**src/rtl/md_pkg.sv**
```systemverilog
// Shared types and constants for the 3x3 determinant front end.
// Row layout: [15:0]=col0, [31:16]=col1, [47:32]=col2.
package md_pkg;

    localparam int ELEM_W        = 16;
    localparam int ROW_W         = 48;
    localparam int ELEMS_PER_MAT = 9;
    localparam int LAST_IDX      = 8;

    typedef enum logic [1:0] {
        IDLE,
        STREAM,
        WAIT_LOW
    } feeder_state_e;

    function automatic logic [ELEM_W-1:0] col_sel(
        input logic [ROW_W-1:0] row,
        input logic [1:0]       c
    );
        unique case (1'b1)
            c == 2'd1: col_sel = row[31:16];
            c == 2'd2: col_sel = row[47:32];
            default:   col_sel = row[15:0];
        endcase
    endfunction

endpackage

```
**src/rtl/matrix_row_feeder_row_fifo.sv**
```systemverilog
// Row FIFO with head and head+1 read ports.
// Pointers wrap at DEPTH; a push is refused whenever the FIFO is full.
module row_fifo
    import md_pkg::*;
#(
    parameter  int DEPTH = 4,
    localparam int LW    = $clog2(DEPTH + 1)
) (
    input  logic             clk,
    input  logic             rst_n,
    input  logic             push_i,
    input  logic [ROW_W-1:0] data_i,
    input  logic             pop_i,
    output logic [ROW_W-1:0] head_o,
    output logic [ROW_W-1:0] next_o,
    output logic [LW-1:0]    level_o,
    output logic             full_o,
    output logic             empty_o
);

    localparam int PW = (DEPTH > 1) ? $clog2(DEPTH) : 1;

    logic [ROW_W-1:0] mem_q [DEPTH];
    logic [PW-1:0]    wptr_q;
    logic [PW-1:0]    rptr_q;
    logic [LW-1:0]    level_q;
    logic             push_ok;
    logic             pop_ok;

    function automatic logic [PW-1:0] inc(input logic [PW-1:0] p);
        return (p == PW'(DEPTH - 1)) ? '0 : p + 1'b1;
    endfunction

    assign full_o  = (level_q == LW'(DEPTH));
    assign empty_o = (level_q == '0);
    assign level_o = level_q;
    assign head_o  = mem_q[rptr_q];
    assign next_o  = mem_q[inc(rptr_q)];
    assign push_ok = push_i && !full_o;
    assign pop_ok  = pop_i && !empty_o;

    always_ff @(posedge clk or negedge rst_n) begin
        if (!rst_n) begin
            for (int i = 0; i < DEPTH; i++) mem_q[i] <= '0;
            wptr_q  <= '0;
            rptr_q  <= '0;
            level_q <= '0;
        end else begin
            if (push_ok) begin
                mem_q[wptr_q] <= data_i;
                wptr_q        <= inc(wptr_q);
            end
            if (pop_ok) rptr_q <= inc(rptr_q);
            case ({push_ok, pop_ok})
                2'b10:   level_q <= level_q + 1'b1;
                2'b01:   level_q <= level_q - 1'b1;
                default: level_q <= level_q;
            endcase
        end
    end

endmodule

```
**src/rtl/matrix_row_feeder.sv**
```systemverilog
// Serialises buffered 3-row matrices into a gap-free stream of nine
// elements for the determinant unit, paced by mat_request.
module matrix_row_feeder
    import md_pkg::*;
#(
    parameter  int DEPTH = 4,
    localparam int LW    = $clog2(DEPTH + 1)
) (
    input  logic              clk,
    input  logic              rst_n,
    input  logic [ROW_W-1:0]  row_data,
    input  logic              row_valid,
    output logic              row_ready,
    output logic [ELEM_W-1:0] mat_in,
    output logic              mat_valid,
    input  logic              mat_request,
    output logic [LW-1:0]     fifo_level,
    output logic [15:0]       mat_count,
    output logic              proto_err
);

    feeder_state_e     state_q;
    logic [3:0]        idx_q;
    logic [1:0]        col_q;
    logic [ELEM_W-1:0] mat_in_q;
    logic              mat_valid_q;
    logic [15:0]       mat_count_q;
    logic              proto_err_q;

    logic [ROW_W-1:0]  head_row;
    logic [ROW_W-1:0]  next_row;
    logic [LW-1:0]     level;
    logic              full;
    logic              empty;
    logic              pop;
    logic              last;
    logic              start;
    logic [1:0]        col_nxt;
    logic [ELEM_W-1:0] elem_nxt;

    row_fifo #(.DEPTH(DEPTH)) u_fifo (
        .clk     (clk),
        .rst_n   (rst_n),
        .push_i  (row_valid),
        .data_i  (row_data),
        .pop_i   (pop),
        .head_o  (head_row),
        .next_o  (next_row),
        .level_o (level),
        .full_o  (full),
        .empty_o (empty)
    );

    assign row_ready  = !full;
    assign fifo_level = level;
    assign mat_in     = mat_in_q;
    assign mat_valid  = mat_valid_q;
    assign mat_count  = mat_count_q;
    assign proto_err  = proto_err_q;

    assign last    = (idx_q == 4'(LAST_IDX));
    assign start   = (level >= LW'(3)) && mat_request;
    assign pop     = (state_q == STREAM) && (col_q == 2'd2);
    assign col_nxt = (col_q == 2'd2) ? 2'd0 : col_q + 2'd1;
    // After col2 the head is being popped, so the next element comes from head+1.
    assign elem_nxt = col_sel((col_q == 2'd2) ? next_row : head_row, col_nxt);

    always_ff @(posedge clk or negedge rst_n) begin
        if (!rst_n) begin
            state_q     <= IDLE;
            idx_q       <= '0;
            col_q       <= '0;
            mat_in_q    <= '0;
            mat_valid_q <= 1'b0;
            mat_count_q <= '0;
            proto_err_q <= 1'b0;
        end else begin
            case (state_q)
                IDLE: begin
                    if (start) begin
                        state_q     <= STREAM;
                        mat_in_q    <= col_sel(head_row, 2'd0);
                        mat_valid_q <= 1'b1;
                        idx_q       <= '0;
                        col_q       <= '0;
                    end
                end
                STREAM: begin
                    if (!mat_request && !last) proto_err_q <= 1'b1;
                    if (!last) begin
                        idx_q    <= idx_q + 4'd1;
                        col_q    <= col_nxt;
                        mat_in_q <= elem_nxt;
                    end else begin
                        mat_valid_q <= 1'b0;
                        mat_count_q <= mat_count_q + 16'd1;
                        idx_q       <= '0;
                        col_q       <= '0;
                        state_q     <= WAIT_LOW;
                    end
                end
                WAIT_LOW: begin
                    if (!mat_request) state_q <= IDLE;
                end
                default: state_q <= IDLE;
            endcase
        end
    end

endmodule
```
**config.mk**
```make
export PLATFORM = ihp-sg13g2
export DESIGN_NAME = matrix_row_feeder
export DESIGN_NICKNAME = d
export VERILOG_FILES = /design/src/rtl/md_pkg.sv /design/src/rtl/matrix_row_feeder_row_fifo.sv /design/src/rtl/matrix_row_feeder.sv
export SDC_FILE = /design/constraint.sdc
export NUM_CORES = 1
export LEC_CHECK = 0
export ABC_AREA = 0
export BUFFER_PORTS_ARGS = -buffer_cell sg13g2_buf_2
export CELL_PAD_IN_SITES_DETAIL_PLACEMENT = 0
export CELL_PAD_IN_SITES_GLOBAL_PLACEMENT = 2
export CORE_ASPECT_RATIO = 0.6
export CORE_UTILIZATION = 40
export CTS_BUF_LIST = sg13g2_buf_2
export CTS_CLUSTER_SIZE = 5
export DETAILED_ROUTE_END_ITERATION = 6
export GPL_TIMING_DRIVEN = 0
export PLACE_DENSITY = 0.84
export SLEW_MARGIN = 5
export SYNTH_ARGS = -nofsm -noshare
export SYNTH_HDL_FRONTEND = slang
export SYNTH_SLANG_ARGS = --single-unit
```
**constraint.sdc**
```tcl
create_clock -name clk -period 3.3 [get_ports clk]
set_input_delay 0.33 -clock clk [delete_from_list [all_inputs] [get_ports clk]]
set_output_delay 0.33 -clock clk [all_outputs]
set_load 0.005 [all_outputs]
```
==> results.md, run 1 <==
* Outcome: complete, no violations
* Core Util, Final at 45.58%
* Seq cells post-synth at 241
* Ant. Diodes at 0
* Synth top area share at 55.92%
* Design Area, Final at 23470 um2
* Least-Margin Pin Slew at 0.4832 ns
* WHS at 0.06189 ns
* Effective utilization at floorplan at 41.00%
* Dpl ws at 0.9469 ns
* Most common cell in the synthesized netlist: dfrbpq_1
* Critical Path End Type: register
* Tcrit/Tclk final at 69.67%
* Top cells by area, synth: dfrbpq_1 (56%), mux2_1 (19%), mux4_1 (8.5%)
* Yosys warns at 1
* Skew-Pair Late Insertion Delay at 0.48 ns
* Hold path startpoint: row_data[16]
* Synth Flop Type: dfrbpq_1
* Worst hold path type: input port to register
* Post-Syn Area at 21110 um2
* Highest clock rate at 434.9 MHz
* Syn avg cell area at 24.75 um2
* Clk_skew at 0.02454 ns
* Clk slew on worst S/H paths at 0.07 ns
* Max-fanout violation count at 0
* Routed WL at 47.11 mm
* Count of cell types in the netlist at 36
* Worst Setup EP: u_fifo.mem_q[172]$_DFFE_PN0P_
* Mapped Nets at 905
* Row Count at 46
* Die H at 213.0 um
* Post-route DRC at 0
* Tapcell Cnt at 0
* P_leak at 1.902 uW
* Clock sinks at 241
* Gate Count Post-Synth at 853
* Largest net degree at the start of global routing at 9
* # Max-Cap Violations at 0
* Multi-input gate area at 8475 um2
* RSZ-0062 raised after global routing: false
* Peak VDD IR at 0.005469 V
* Crit Path Max Fanout at 8
* CP Launch Point: u_fifo.level_o[1]$_DFFE_PN0P_
* Die Width at 331.6 um
* Post CTS Setup Buffer Count at 0
* Post-DRT Antenna Nets at 0
* CP dominant cell by count: buf_1
* Crit start category: register
* CTS H-tree lvls at 3
* Vias per inst at 6.734
* Delay-heaviest family, CP: buffers and inverters
* Crit path cell chain: buf_4 -> buf_1 -> nor2_2 -> a21oi_2 -> nand2b_1 -> nor2_1 -> buf_4 -> buf_1 -> buf_8 -> buf_1 -> mux2_1
* GPL Wtd Cong at 0.4774
* Initial antenna violation count at 1
* Share of layout cells above drive strength 1 at 18.85%
* TritonCTS clock tree: done
* Reg-to-reg startpoint: u_fifo.level_o[1]$_DFFE_PN0P_
* R2R Setup Slk at 1.00 ns
* # port buffers at 89
* # fillers at 2902
* DP Wirelength at 36.46 mm
* Pwr per Cell Area at 506.2 nW/um2
* Total power at 11880 uW
* Vias in the first global route at 8427
* Grt ovf at 0
* WS Path Type: register to register
* Seq. cell area at 11810 um2
* Avg WL per Cell at 41.69 um
* Hold Fails Final Rpt at 0
* Vias post-DR at 7609
* # IOs at 90
* CTS Buffer Depth at 3
* Area leader, netlist: dfrbpq_1
* Core ar. at 51500 um2
* Post-DP Area at 22600 um2
* TritonCTS buffer count at 61
* Global-route wire length before repair at 67.86 mm
* Min Tclk post-route at 2.299 ns
* Full die area at 70620 um2
* Worst reg2reg path depth at 11
* Setup violations, final at 0
* Synth-to-layout area growth at 11.17%
* Critical path's slowest cell: buf_1
* Fin. max-slew vios at 0
* Pre-Repair DR Iteration Count at 4
* Worst EP arrival at 2.65 ns
* Crit path depth at 11
* CP peak stage delay at 0.38 ns
* Relative slew slack at 80.73%
* R2r endpoint: u_fifo.mem_q[172]$_DFFE_PN0P_
* Sequential element share of the synthesized area at 55.92%
* Nets at 1162
* Setup ws final at 1.001 ns
* Required @ worst endpoint at 3.65 ns
* CTS Root Cell: buf_2
* Top cells by count, synth: dfrbpq_1 (241), mux2_1 (224), o21ai_1 (63)
* CP bufs+invs at 6
* First DRT Iteration DRCs at 396
* Total GRT Usage at 8.643%
power by group:
part / internal [uW] / total (uW) / switching [uW]
Sequential: 5840 / 6370 / 534
Clock: 401 / 1130 / 728
Combinational: 2440 / 4380 / 1930
Total: 8680 / 11900 / 3200
metrics by stage:
step           setup TNS, ns  cells
2_1_floorplan              0    853
3_3_place_gp          -51.08    942
3_5_place_dp               0   1036
4_1_cts                    0   1119
5_1_grt                    0   1130
6_report                   0   1130
worst min-delay path by stage:
stage | slack (ns) | cells past startpoint | endpoint
finish | 0.06 | 2 | u_fifo.mem_q[64]$_DFFE_PN0P_
global route | 0.0009 | 2 | u_fifo.mem_q[69]$_DFFE_PN0P_
CTS | 0.02 | 2 | proto_err$_DFFE_PN0P_
detailed placement | 0.27 | 1 | mat_count[15]$_DFFE_PN0P_
global placement | 0.27 | 1 | mat_count[15]$_DFFE_PN0P_
floorplan | 0.27 | 2 | proto_err$_DFFE_PN0P_
worst register-to-register path, stage by stage, from the launching register on:
cell	delay, ns
dfrbpq_1	0.20
buf_4	0.09
buf_1	0.15
nor2_2	0.08
a21oi_2	0.17
nand2b_1	0.09
nor2_1	0.12
buf_4	0.15
buf_1	0.38
buf_8	0.20
buf_1	0.31
mux2_1	0.24
cell usage in the layout, fill, tap and decap left out, types with 6 or more instances in the layout:
cell type and n:
dlygate4sd3_1 11, nand3_1 8, mux2_1 224, nand2b_1 36, or2_1 16, buf_1 117
mux4_1 47, a22oi_1 9, a21oi_1 7, nor2_1 20, inv_1 27, nor3_1 8
o21ai_1 63, dfrbpq_1 241, a221oi_1 9, buf_4 14, nand2_1 19, a21o_1 12
xor2_1 6, buf_2 181, xnor2_1 16, nand4_1 7
state kept, by name, summed over array words and instances, names as in the netlist:
name / flops
col_q: 2
proto_err: 1
mat_count: 16
u_fifo.level_o: 3
idx_q: 4
mat_valid: 1
mat_in: 16
u_fifo.rptr_q: 2
u_fifo.mem_q: 192
u_fifo.wptr_q: 2
state_q: 2
final cells by class:
type | instances | share of cell area [%]
repair buffers | 194 | 7.111
multi-input cells | 532 | 36.11
flip-flops and latches | 241 | 50.30
inverters | 10 | 0.2319
plain buffers | 70 | 3.316
clock inverters | 18 | 0.4251
clock buffers | 65 | 2.512
routing by layer:
layer	vias up	wire, um	global-route usage, %
Metal1	3858	-	-
Metal2	3699	20570	16.91
Metal3	52	26080	17.43
Metal4	0	460	0
Metal5	-	0	0
timing repair:
item / 4_1_cts / 5_1_grt
hold buffers: 0 / 11
gates resized for setup: 0 / 0
hold endpoints to repair: 0 / 22
cells by family (layout without fill, tap and decap cells):
kind of cell / Yosys count / after routing / share of synthesized area (%)
AOI/OAI and AO/OA: 102 / 102 / 4.948
xor gates and xnor gates: 22 / 22 / 1.512
buffers and inverters: 80 / 357 / 3.944
DFF: 241 / 241 / 55.92
muxes: 271 / 271 / 27.73
and+or+nand+nor: 137 / 137 / 5.947
No activity file was read; power rests on OpenSTA's default activity.
==> run 2, diff against run 1 <==
- clock period: 3.3 -> 2.3 ns (I/O delays scaled with it)
==> results.md, run 2 (synthesis results as in run 1) <==
* GPL Wtd Cong at 0.4774 (unchanged)
* Total GRT Usage at 8.690% (+0.047 points)
* Pwr per Cell Area at 708.0 nW/um2 (+40%)
* Crit start category: register
* Combinational power share at 36.9% (about the same)
* Vias in the first global route at 8641 (+2.5%)
* Synth-to-layout area growth at 14.23%
* Most common cell after layout, fill and taps aside: dfrbpq_1
* Row Count at 46 (unchanged)
* Highest clock rate at 465.0 MHz (+6.9%)
* DP Wirelength at 36.46 mm (unchanged)
* Die H at 213.0 um (unchanged)
* Nets at 1201 (+3.4%)
* Min Tclk post-route at 2.151 ns (-0.1485 ns)
* Tapcell Cnt at 0 (unchanged)
* Max-fanout violation count at 0 (unchanged)
* Post-DRT Antenna Nets at 0 (unchanged)
* Pre-Repair DR Iteration Count at 5 (+1)
* Die Width at 331.6 um (unchanged)
* Crit Path Max Fanout at 8 (unchanged)
* Routed WL at 47.22 mm (+0.24%)
* Int Power at 12500 uW (+44%)
* Most frequent cells in the layout: dfrbpq_1 (241), mux2_1 (224), buf_2 (186)
* Setup violations, final at 0 (unchanged)
* Worst EP arrival at 2.49 ns (-0.16 ns)
* WHS at 0.2854 ns (+0.2235 ns)
* Clock Power Share at 9.5% (about the same)
* Switch share at 26.82% (-0.076 points)
* Effective utilization at floorplan at 41.00% (unchanged)
* Peak VDD IR at 0.007870 V (+44%)
* Initial antenna violation count at 1 (unchanged)
* CTS Root Cell: buf_2
* # fillers at 2870 (-1.1%)
* Grt ovf at 0 (unchanged)
* Sw power at 4579 uW (+43%)
* First DRT Iteration DRCs at 363 (-8.3%)
* # port buffers at 89 (unchanged)
* RSZ-0062 raised after global routing: false
* Largest Register: u_fifo.mem_q
* Avg WL per Cell at 40.40 um (-3.1%)
* Fin. max-slew vios at 0 (unchanged)
* Critical Path End Type: register
* Metal2 Track Usage GR at 17.06% (+0.15 points)
* Metal3 GRT Util at 17.48% (+0.052 points)
* Largest net degree at the start of global routing at 9 (unchanged)
* Clk slew on worst S/H paths at 0.06 ns (about the same)
* P_leak at 1.875 uW (-1.4%)
* Vias per inst at 6.618 (-1.7%)
* WS Path Type: register to register
* Clk_skew at 0.03150 ns (+0.006965 ns)
* Full die area at 70620 um2 (unchanged)
* Outcome: complete, no violations
* Worst hold path type: register to register
* Max reg flops at 192 (unchanged)
* Hold Fails Final Rpt at 0 (unchanged)
* Metal4 GRT Util at 0% (unchanged)
* Relative slew slack at 80.39% (-0.34 points)
* Clock sinks at 241 (unchanged)
* Tcrit/Tclk final at 93.51% (+24 points)
* Share of layout cells above drive strength 1 at 18.65% (-0.20 points)
* Core ar. at 51500 um2 (unchanged)
* Grt peak-use layer: Metal3
* Required @ worst endpoint at 2.64 ns (-1.01 ns)
* TritonCTS clock tree: done
* CTS H-tree lvls at 3 (unchanged)
* Vias post-DR at 7737 (+1.7%)
* CTS Buffer Depth at 3 (unchanged)
* # IOs at 90 (unchanged)
* Setup ws final at 0.1493 ns (-0.8515 ns)
* TritonCTS buffer count at 61 (unchanged)
* # Max-Cap Violations at 0 (unchanged)
* Post-route DRC at 0 (unchanged)
* Dpl ws at -0.05314 ns (-1.000 ns)
* Least-Margin Pin Slew at 0.4917 ns (+0.008475 ns)
* Ant. Diodes at 0 (unchanged)
* Skew-Pair Late Insertion Delay at 0.48 ns (about the same)
* Seq pwr share at 53.6% (about the same)
* Fin Setup TNS at 0 ns (unchanged)
* Global-route wire length before repair at 68.68 mm (+1.2%)
* Total power at 17080 uW (+44%)
## run 2: what timing repair did
action | CTS | global route
setup endpoints to repair | 16 | 38
setup buffers | 0 | 0
pin swaps | 0 | 0
gates cloned | 0 | 0
resized for setup | 1 | 4
endpoints found under the hold margin | 194 | 2
hold buffers | 49 | 1
## run 2: routing by layer
metal   part of all wire [%]  routed length [um]  up-vias
Metal1                     -                   -     3938
Metal2                    44               20570     3735
Metal3                    55               26050       59
Metal4                   1.0                 480        5
Metal5                  0.25                 119        -
## run 2: power by group through the flow
stage	combinational, uW	clock (uW)	sequential, uW
floorplan	4480	0	8960
global placement	5840	0	9260
detailed placement	6220	0	9220
CTS	6300	1600	9140
global route	6770	1780	9300
finish	6310	1620	9140
## run 2: through the flow
| stage | std cells | util (%) | area, um2 |
|---|---|---|---|
| after CTS | 1168 | 46.79 | 24100 |
| after global routing | 1169 | 46.84 | 24120 |
| after floorplan | 853 | - | 21110 |
| final | 1169 | 46.84 | 24120 |
| after global placement | 942 | 42.57 | 21920 |
| after detailed placement | 1036 | 43.89 | 22600 |
## run 2: worst paths after layout
path / startpoint / to / slack, ns / cells past startpoint
setup reg to reg: u_fifo.level_o[1]$_DFFE_PN0P_ / u_fifo.mem_q[20]$_DFFE_PN0P_ / 0.15 / 11
setup / recovery: u_fifo.level_o[1]$_DFFE_PN0P_ / u_fifo.mem_q[20]$_DFFE_PN0P_ / 0.15 / 11
hold reg to reg: mat_count[15]$_DFFE_PN0P_ / mat_count[15]$_DFFE_PN0P_ / 0.29 / 1
max in group asynchronous: rst_n / u_fifo.mem_q[99]$_DFFE_PN0P_ / 1.36 / 5
min in group asynchronous: rst_n / u_fifo.mem_q[74]$_DFFE_PN0P_ / 0.35 / 3
hold / removal: mat_count[15]$_DFFE_PN0P_ / mat_count[15]$_DFFE_PN0P_ / 0.29 / 1
## run 2: worst max-delay path, stage by stage, from the launching register on
cell	delay (ns)
dfrbpq_1	0.19
buf_4	0.07
buf_1	0.13
nor2_2	0.11
a21oi_2	0.16
nand3_1	0.08
buf_1	0.11
buf_4	0.12
buf_1	0.30
buf_4	0.21
buf_1	0.30
mux2_1	0.23
## run 2: area by class of cell
type	instances	area (um2)	share of cell area (%)
Inverter	10	54.43	0.2257
Timing Repair Buffer	233	2315	9.599
Clock inverter	18	99.79	0.4138
Clock buffer	65	589.7	2.445
Buffer	70	778.4	3.227
Sequential cell	241	11810	48.95
Multi-Input combinational cell	532	8475	35.14
==> run 3, diff against run 2 <==
- CORE_UTILIZATION: 40 -> 25
- PLACE_DENSITY: 0.84 -> 0.6
==> results.md, run 3 (synthesis results as in run 1) <==
* Outcome: complete, no violations
* Skew-Pair Late Insertion Delay at 0.52 ns (+0.04 ns)
* Switch share at 27.38% (+0.56 points)
* R2R Setup Slk at 0.16 ns (about the same)
* WS Path Type: register to register
* Tapcell Cnt at 0 (unchanged)
* Grt ovf at 0 (unchanged)
* Clk_skew at 0.03593 ns (+0.004426 ns)
* Pwr per Cell Area at 711.9 nW/um2 (+0.55%)
* Core ar. at 83610 um2 (+62%)
* Hold Fails Final Rpt at 0 (unchanged)
* # IOs at 90 (unchanged)
* Vias per inst at 6.480 (-2.1%)
* Most common cell after layout, fill and taps aside: dfrbpq_1
* Crit start category: register
* TritonCTS clock tree: done
* Critical Path End Type: register
* Clk slew on worst S/H paths at 0.07 ns (about the same)
* Worst EP arrival at 2.53 ns (+0.04 ns)
* GPL Wtd Cong at 0.4539 (-4.9%)
* Dpl ws at -0.07000 ns (-0.01686 ns)
* Max reg flops at 192 (unchanged)
* Most frequent cells in the layout: dfrbpq_1 (241), mux2_1 (224), buf_2 (190)
* CTS Root Cell: buf_2
* Sw power at 4720 uW (+3.1%)
* Largest net degree at the start of global routing at 9 (unchanged)
* CTS H-tree lvls at 3 (unchanged)
* Seq. cell area at 11810 um2 (unchanged)
* Clock Power Share at 9.9% (+0.4 points)
* Largest Register: u_fifo.mem_q
* CP dominant cell by count: buf_1
* Crit Path Max Fanout at 8 (unchanged)
* Total power at 17240 uW (+0.95%)
* Effective utilization at floorplan at 25.25% (-16 points)
* Row Count at 59 (+28%)
* Global-route wire length before repair at 74.31 mm (+8.2%)
* # fillers at 5505 (+92%)
* Share of layout cells above drive strength 1 at 19.10% (+0.46 points)
* Vias post-DR at 7666 (-0.92%)
* DR WL Metal3 at 28.45 mm (+9.2%)
* Tcrit/Tclk final at 92.87% (-0.64 points)
* Max-fanout violation count at 0 (unchanged)
* Routed WL at 52.31 mm (+11%)
* Setup violations, final at 0 (unchanged)
* Seq pwr share at 53.0% (-0.6 points)
* Fin. max-slew vios at 0 (unchanged)
* Ant. Diodes at 0 (unchanged)
* Least-Margin Pin Slew at 0.5023 ns (+0.01060 ns)
* Vias in the first global route at 8798 (+1.8%)
* # port buffers at 89 (unchanged)
* Crit path cell chain: buf_4 -> buf_2 -> buf_1 -> buf_1 -> buf_1 -> mux4_1 -> a221oi_1 -> a21o_1
* Clock sinks at 241 (unchanged)
* Pre-Repair DR Iteration Count at 4 (-1)
* Avg WL per Cell at 44.22 um (+9.5%)
* Post-route DRC at 0 (unchanged)
* Required @ worst endpoint at 2.69 ns (+0.05 ns)
* Die Width at 410.2 um (+24%)
* DP Wirelength at 40.33 mm (+11%)
* RSZ-0062 raised after global routing: false
* Relative slew slack at 79.97% (-0.42 points)
* Total GRT Usage at 6.349% (-2.3 points)
* First DRT Iteration DRCs at 232 (-36%)
* Highest clock rate at 468.2 MHz (+0.69%)
* Worst hold path type: input port to register
* CP peak stage delay at 0.36 ns (+0.06 ns)
* CTS Buffer Depth at 3 (unchanged)
* Synth-to-layout area growth at 14.69%
* Multi-input gate area at 8475 um2 (unchanged)
* Peak VDD IR at 0.006646 V (-16%)
* Int Power at 12520 uW (+0.16%)
* Metal2 WL at 23.60 mm (+15%)
* Initial antenna violation count at 3 (+2)
* TritonCTS buffer count at 64 (+4.9%)
* Combinational power share at 37.1% (+0.2 points)
* Setup ws final at 0.1639 ns (+0.01468 ns)
* Nets at 1207 (+0.50%)
* Min Tclk post-route at 2.136 ns (-0.01468 ns)
* Die H at 260.1 um (+22%)
* Wire length on Metal4 at 218 um (-55%)
* P_leak at 3.851 uW (+110%)
* Critical path's slowest cell: buf_1
* Post-DRT Antenna Nets at 0 (unchanged)
* Full die area at 106700 um2 (+51%)
* # Max-Cap Violations at 0 (unchanged)
==> run 3: area by class of cell <==
class,instances,share of cell area [%]
Multi-Input combinational cell,532,35.00
Timing Repair Buffer,236,9.681
Clock inverter,29,0.6893
Buffer,70,3.214
Inverter,10,0.2248
Sequential cell,241,48.76
Clock buffer,65,2.435
==> run 3: worst max-delay path, delay by kind of cell (launching register included) <==
family	cells	cell delay (ns)
buffers and inverters	5	1.17
AO/OA/AOI/OAI	2	0.39
multiplexers	1	0.26
flip-flops	1	0.20
==> run 3: timing repair <==
item | 4_1_cts | 5_1_grt
setup buffers | 0 | 0
setup endpoints to repair | 28 | 51
gates resized for setup | 3 | 6
endpoints found under the hold margin | 196 | 0
hold buffers | 50 | 0
==> run 3: final timing paths <==
kind | cells after the start | startpoint | end
hold reg to reg | 2 | proto_err$_DFFE_PN0P_ | proto_err$_DFFE_PN0P_
max in group asynchronous | 6 | rst_n | u_fifo.mem_q[128]$_DFFE_PN0P_
setup reg to reg | 8 | u_fifo.rptr_q[0]$_DFFE_PN0P_ | mat_in[11]$_DFFE_PN0P_
setup / recovery | 8 | u_fifo.rptr_q[0]$_DFFE_PN0P_ | mat_in[11]$_DFFE_PN0P_
min in group asynchronous | 3 | rst_n | u_fifo.mem_q[99]$_DFFE_PN0P_
hold / removal | 3 | mat_request | proto_err$_DFFE_PN0P_
==> run 3: power by group through the flow <==
stage               logic, uW  registers [uW]  clock network (uW)
finish                   6390            9140                1710
global route             6930            9290                1920
CTS                      6460            9150                1730
detailed placement       6400            9230                   0
global placement         6090            9270                   0
floorplan                4480            8960                   0
==> run 3: layer usage <==
metal | vias to the layer above | GRT usage, % | part of all wire (%)
Metal4 | 6 | 0 | 0.42
Metal5 | - | 0 | 0.082
Metal2 | 3658 | 12.54 | 45
Metal1 | 3961 | - | -
Metal3 | 41 | 12.73 | 54
==> run 3: through the flow <==
step	TNS [ns]	instance area [um2]	std cells	hold slack (ns)	util (%)
3_3_place_gp	-295.29	21920	942	0.2708	26.22
2_1_floorplan	0	21110	853	0.2670	-
3_5_place_dp	-0.8495	22630	1039	0.2779	27.06
5_1_grt	0	24220	1183	0.1900	28.96
6_report	0	24220	1183	0.2781	28.96
4_1_cts	0	24200	1183	0.2238	28.95
